`config.mk`:
```
export PLATFORM = ihp-sg13g2
export DESIGN_NAME = sram_write_arbiter_flat
export DESIGN_NICKNAME = d
export VERILOG_FILES = /design/src/rtl/sram_write_arbiter_if.sv /design/src/rtl/sram_write_arbiter.sv /design/src/flat_wrapper.sv
export SDC_FILE = /design/constraint.sdc
export NUM_CORES = 1
export LEC_CHECK = 0
export BUFFER_PORTS_ARGS = -buffer_cell sg13g2_buf_4
export CORE_UTILIZATION = 25
export CTS_BUF_LIST = sg13g2_buf_8 sg13g2_buf_16
export CTS_CLUSTER_SIZE = 8
export DETAILED_ROUTE_END_ITERATION = 6
export PLACE_DENSITY_LB_ADDON = 0.2
export SYNTH_ARGS = -nofsm -noshare
export SYNTH_HDL_FRONTEND = slang
export SYNTH_SLANG_ARGS = --single-unit
```
`constraint.sdc`:
```
create_clock -name clk -period 2.1 [get_ports clk]
set_clock_uncertainty 0.1 [all_clocks]
set_input_delay 0.21 -clock clk [delete_from_list [all_inputs] [get_ports clk]]
set_output_delay 0.21 -clock clk [all_outputs]
set_load 0.02 [all_outputs]
```
`src/rtl/sram_write_arbiter_if.sv`:
```
// Bundle for four SRAM write requesters and the shared registered write port.
// The arbiter uses the slave modport; requesters drive through master.
interface sram_write_arbiter_if #(
    parameter int DATA_BITS = 8,
    parameter int ADDR_BITS = 4
);
    logic [3:0]             req;
    logic [4*ADDR_BITS-1:0] req_addr;
    logic [4*DATA_BITS-1:0] req_data;
    logic [3:0]             ack;
    logic                   write_en;
    logic [ADDR_BITS-1:0]   write_addr;
    logic [DATA_BITS-1:0]   write_data;
    logic [1:0]             grant_id;
    logic                   busy;
    logic [7:0]             conflict_count;

    modport master (
        output req, req_addr, req_data,
        input  ack, write_en, write_addr, write_data,
        input  grant_id, busy, conflict_count
    );

    modport slave (
        input  req, req_addr, req_data,
        output ack, write_en, write_addr, write_data,
        output grant_id, busy, conflict_count
    );
endinterface

```
`src/rtl/sram_write_arbiter.sv`:
```
// Four-way round-robin SRAM write arbiter with bounded bursts per grant.
// Optional contention counter enabled by ARB_CONFLICT_COUNT_EN.
module sram_write_arbiter #(
    parameter int DATA_BITS = 8,
    parameter int ADDR_BITS = 4,
    parameter int BURST_MAX = 4
) (
    input  logic                clk,
    input  logic                reset,
    sram_write_arbiter_if.slave bus
);
    typedef enum logic {IDLE, WRITE} state_t;

    localparam logic [3:0] BMAX = 4'(BURST_MAX);

    state_t               state_q, state_d;
    logic [1:0]           owner_q, owner_d;
    logic                 owner_vld_q, owner_vld_d;
    logic [1:0]           rr_ptr_q, rr_ptr_d;
    logic [3:0]           burst_cnt_q, burst_cnt_d;
    logic [3:0]           ack_q, ack_d;
    logic                 write_en_q, write_en_d;
    logic [ADDR_BITS-1:0] write_addr_q, write_addr_d;
    logic [DATA_BITS-1:0] write_data_q, write_data_d;

    logic [3:0] elig;
    logic [1:0] win;
    logic       win_vld;
    logic       keep;
    logic       grant;
    logic [1:0] sel;

    assign elig = bus.req & ~ack_q;

    always_comb begin
        win     = 2'd0;
        win_vld = 1'b0;
        for (int k = 0; k < 4; k++) begin
            if (!win_vld && elig[rr_ptr_q + 2'(k)]) begin
                win     = rr_ptr_q + 2'(k);
                win_vld = 1'b1;
            end
        end
    end

    // Current owner continues only while under its burst allowance
    assign keep = owner_vld_q && elig[owner_q] && (burst_cnt_q < BMAX);

    always_comb begin
        state_d      = state_q;
        owner_d      = owner_q;
        owner_vld_d  = owner_vld_q;
        rr_ptr_d     = rr_ptr_q;
        burst_cnt_d  = burst_cnt_q;
        ack_d        = 4'b0000;
        write_en_d   = 1'b0;
        write_addr_d = write_addr_q;
        write_data_d = write_data_q;
        grant        = 1'b0;
        sel          = owner_q;
        unique case (state_q)
            IDLE: begin
                if (keep) begin
                    grant       = 1'b1;
                    sel         = owner_q;
                    burst_cnt_d = burst_cnt_q + 4'd1;
                end else if (win_vld) begin
                    grant       = 1'b1;
                    sel         = win;
                    owner_d     = win;
                    owner_vld_d = 1'b1;
                    burst_cnt_d = 4'd1;
                    rr_ptr_d    = win + 2'd1;
                end else begin
                    owner_vld_d = 1'b0;
                    burst_cnt_d = 4'd0;
                end
                if (grant) begin
                    state_d      = WRITE;
                    write_en_d   = 1'b1;
                    ack_d[sel]   = 1'b1;
                    write_addr_d = bus.req_addr[int'(sel)*ADDR_BITS +: ADDR_BITS];
                    write_data_d = bus.req_data[int'(sel)*DATA_BITS +: DATA_BITS];
                end
            end
            WRITE: begin
                state_d = IDLE;
            end
            default: begin
                state_d = IDLE;
            end
        endcase
    end

    always_ff @(posedge clk or negedge reset) begin
        if (!reset) begin
            state_q      <= IDLE;
            owner_q      <= 2'd0;
            owner_vld_q  <= 1'b0;
            rr_ptr_q     <= 2'd0;
            burst_cnt_q  <= 4'd0;
            ack_q        <= 4'b0000;
            write_en_q   <= 1'b0;
            write_addr_q <= '0;
            write_data_q <= '0;
        end else begin
            state_q      <= state_d;
            owner_q      <= owner_d;
            owner_vld_q  <= owner_vld_d;
            rr_ptr_q     <= rr_ptr_d;
            burst_cnt_q  <= burst_cnt_d;
            ack_q        <= ack_d;
            write_en_q   <= write_en_d;
            write_addr_q <= write_addr_d;
            write_data_q <= write_data_d;
        end
    end

`ifdef ARB_CONFLICT_COUNT_EN
    logic [7:0] conflict_q, conflict_d;
    logic [2:0] n_elig;

    always_comb begin
        n_elig = {2'b00, elig[0]} + {2'b00, elig[1]}
               + {2'b00, elig[2]} + {2'b00, elig[3]};
        conflict_d = conflict_q;
        if (state_q == IDLE && n_elig >= 3'd2 && conflict_q != 8'hFF) begin
            conflict_d = conflict_q + 8'd1;
        end
    end

    always_ff @(posedge clk or negedge reset) begin
        if (!reset) begin
            conflict_q <= 8'd0;
        end else begin
            conflict_q <= conflict_d;
        end
    end

    assign bus.conflict_count = conflict_q;
`else
    assign bus.conflict_count = 8'd0;
`endif

    assign bus.ack        = ack_q;
    assign bus.write_en   = write_en_q;
    assign bus.write_addr = write_addr_q;
    assign bus.write_data = write_data_q;
    assign bus.grant_id   = owner_q;
    assign bus.busy       = owner_vld_q;
endmodule

```
`src/flat_wrapper.sv`:
```
// flat-port wrapper written by rule: the top's interface ports become plain ports
module sram_write_arbiter_flat 
#(
    parameter int DATA_BITS = 8,
    parameter int ADDR_BITS = 4,
    parameter int BURST_MAX = 4
)
  (clk, reset, bus_req, bus_req_addr, bus_req_data, bus_ack, bus_write_en, bus_write_addr, bus_write_data, bus_grant_id, bus_busy, bus_conflict_count);
  sram_write_arbiter_if #(.DATA_BITS(DATA_BITS), .ADDR_BITS(ADDR_BITS)) bus_i ();
  input  logic clk;
  input  logic reset;
  input wire logic [$bits(bus_i.req)-1:0] bus_req;
  input wire logic [$bits(bus_i.req_addr)-1:0] bus_req_addr;
  input wire logic [$bits(bus_i.req_data)-1:0] bus_req_data;
  output wire logic [$bits(bus_i.ack)-1:0] bus_ack;
  output wire logic [$bits(bus_i.write_en)-1:0] bus_write_en;
  output wire logic [$bits(bus_i.write_addr)-1:0] bus_write_addr;
  output wire logic [$bits(bus_i.write_data)-1:0] bus_write_data;
  output wire logic [$bits(bus_i.grant_id)-1:0] bus_grant_id;
  output wire logic [$bits(bus_i.busy)-1:0] bus_busy;
  output wire logic [$bits(bus_i.conflict_count)-1:0] bus_conflict_count;
  assign bus_i.req = bus_req;
  assign bus_i.req_addr = bus_req_addr;
  assign bus_i.req_data = bus_req_data;
  assign bus_ack = bus_i.ack;
  assign bus_write_en = bus_i.write_en;
  assign bus_write_addr = bus_i.write_addr;
  assign bus_write_data = bus_i.write_data;
  assign bus_grant_id = bus_i.grant_id;
  assign bus_busy = bus_i.busy;
  assign bus_conflict_count = bus_i.conflict_count;
  sram_write_arbiter #(.DATA_BITS(DATA_BITS), .ADDR_BITS(ADDR_BITS), .BURST_MAX(BURST_MAX)) u_core (.clk(clk), .reset(reset), .bus(bus_i));
endmodule
```
==> results.cfg <==
[grt]
antenna_found_initial = 0
grt_pass1_vias = 1764
grt-ovfl-total = 0
grt_pass1_wl_um = 12300
grt_usage = 0.0530
grt_max_degree = 9

[cts]
holdBufCountCts = 0
clock_sinks = 25
cts-root-buf = buf_8
cts_buffers = 5
post-cts-setup-buffer-count = 0
ctsHtreeMaxLevel = 2
insertion_delay_ns = 0.15
clkTransAtPathRegs_ns = 0.03
cts_tree = done
post_cts_resized = 0
cts_buffer_depth = 2

[logic_synthesis]
synthesis.area_sq_um = 3030
synth_cells = 205
yosysSeqAreaShare = 0.404
yosys_warnings = 1
post_synth_num_cell_types = 30
netlist.area_leader.share = 0.404
yosys-top-cells-area = dfrbpq_1 (40%), nor2_1 (9.1%), nor4_2 (6.5%), and2_1 (4.5%), a221oi_1 (3.8%)
syn_avg_cell_area_sq_um = 14.8
synth-seq-cells = 25
synth-main-ff-cell = dfrbpq_1
synth_top_area_cell = dfrbpq_1

[drt]
wl_metal2_um = 4150
vias = 1595
antenna_left = 0
wl_per_cell_um = 27.5
firstDrtPassIters = 4
drc = 0
dr_wl_metal4_um = 89
avgViaCountPerCell = 5.48
wl_metal3_um = 3780
drtIter0Drc = 60
finalWirelength_um = 8010

[cells_and_area]
regArea_sq_um = 1220
fill_cells = 762
area_growth_pct = 38.7
num-nets-final = 344
multiInputGateArea_sq_um = 1520
drive_gt1_frac = 0.351
antenna_cells = 0

[pwr]
p_leak_nw = 487
ir_drop_mv = 7.06
powerDensity_nw_per_um2 = 654

[sta]
fmax_ghz = 0.581
hold_slack_ns = 0.149
tns_ns = 0
slew_viol_final = 0
rsz0062_at_grt = false
drv_fanout = 0
slew_headroom = 0.886
finalHoldViolCount = 0
setup_viol = 0
tightest_slew_ns = 0.286
period_minus_slack_ns = 1.72
post-route-period-util = 0.820

[floorplanning]
nWellTaps = 0
initial_utilization = 0.262
row_count = 28
die_w_um = 145
ioPinCount = 82
die-area_sq_um = 21100
coreArea_sq_um = 11600
die-height_um = 145

[setup_path]
crit_type = reg2reg
cp-start-kind = flop
required_ns = 2.02
crit_family = simple AND/OR/NAND/NOR gates
worstPathCellList = nor2b_2, mux2_2, a22oi_1, mux2_2, buf_1, and2_1, nor4_1, nor4_2
reg2reg_depth = 8
cpMostUsedCell = mux2_2
worst-path-buf-inv = 1
crit_cells = 8
regToRegStartpoint = u_core.bus.ack[2]
reg2reg_setup_slack_ns = 0.38
crit_path_end_kind = flop
path_max_fanout = 8
worstReg2RegEnd = u_core.bus.write_addr[1]
critPathArrivalTime_ns = 1.65
slowest_stage = mux2_2
cpPeakStageDelay_ns = 0.27

[outcome]
outcome = finished clean

[placed_design]
gp_congestion = 0.562
numPortBuffers = 73
hpwlAfterDp_um = 6690

[min_path]
worstHoldPathType = in2async

[flow_run]
cap_violations = 0
[sequential cells by signal, summed over array words and instances (netlist names)]
register	count
u_core.burst_cnt_q	3
u_core.bus.ack	4
u_core.bus.busy	1
u_core.bus.grant_id	2
u_core.bus.write_addr	4
u_core.bus.write_data	8
u_core.rr_ptr_q	2
u_core.state_q	1
[per-layer routing]
layer | vias to the layer above | global-route usage | share of wire
Metal1 | 875 | - | -
Metal4 | 0 | 0 | 0.011
Metal3 | 21 | 0.0902 | 0.47
Metal2 | 699 | 0.126 | 0.52
Metal5 | - | 0 | 0
[cell families after synthesis]
family                    share of synthesized area
buffers and inverters                        0.0910
and+or+nand+nor                               0.357
DFF                                           0.404
muxes                                        0.0317
xor gates and xnor gates                    0.00479
AOI/OAI and AO/OA                             0.109
other                                       0.00240
[how the worst max path moves through the flow]
stage                           start                       end  slack, ns
5_1_grt               u_core.bus.busy  u_core.bus.write_data[5]       0.21
4_1_cts             u_core.bus.ack[2]  u_core.bus.write_addr[1]       0.37
3_3_place_gp               bus_req[2]  u_core.bus.write_addr[1]       0.32
6_report            u_core.bus.ack[2]  u_core.bus.write_addr[1]       0.38
2_1_floorplan  u_core.bus.grant_id[0]  u_core.bus.write_data[6]       0.55
3_5_place_dp               bus_req[2]  u_core.bus.write_data[5]       0.27
[metrics by stage]
step           utilization  cell area, sq um  setup WS [ns]  std cells  power, mW
2_1_floorplan            -              3080          0.547        212       2.02
4_1_cts              0.363              4200          0.373        291       2.79
3_5_place_dp         0.351              4070          0.269        283       2.47
3_3_place_gp         0.351              4070          0.317        283       2.48
5_1_grt              0.363              4200          0.207        291       2.97
6_report             0.363              4200          0.378        291       2.75
[cells in the final DEF, fill, tap and decap left out, drive strengths merged]
master,instances
a21o,2
a21oi,5
a221oi,8
a22oi,4
and2,15
and3,1
buf,94
dfrbpq,25
inv,18
mux2,5
nand2,13
nand2b,5
nand3,4
nand3b,1
nand4,1
nor2,43
nor2b,8
nor4,18
o21ai,11
or4,1
tielo,8
xnor2,1
[where the power goes]
part	switching [mW]	internal, mW
clock network	0.126	0.180
registers	0.0863	0.960
logic	0.751	0.645
[area by class of cell]
class / count / area share
Multi-Input combinational cell: 146 / 0.362
Sequential cell: 25 / 0.291
Timing Repair Buffer: 89 / 0.281
Clock buffer: 5 / 0.0281
Inverter: 15 / 0.0194
Tie cell: 8 / 0.0138
Clock inverter: 3 / 0.00388
[Yosys cell counts, types with 2 or more instances]
library cell and count:
nor2b_1 4, nand2_1 13, a221oi_1 8, a21o_1 2, nor4_1 9, nand2b_1 4
dfrbpq_1 25, a21oi_1 5, buf_8 2, mux2_1 2, nor2b_2 4, buf_4 4
nor2_2 5, o21ai_1 11, a22oi_1 4, buf_1 11, nand3_1 4, nor2_1 38
inv_1 15, nor4_2 9, mux2_2 3, and2_1 15
(Power assumes the default switching activity.)
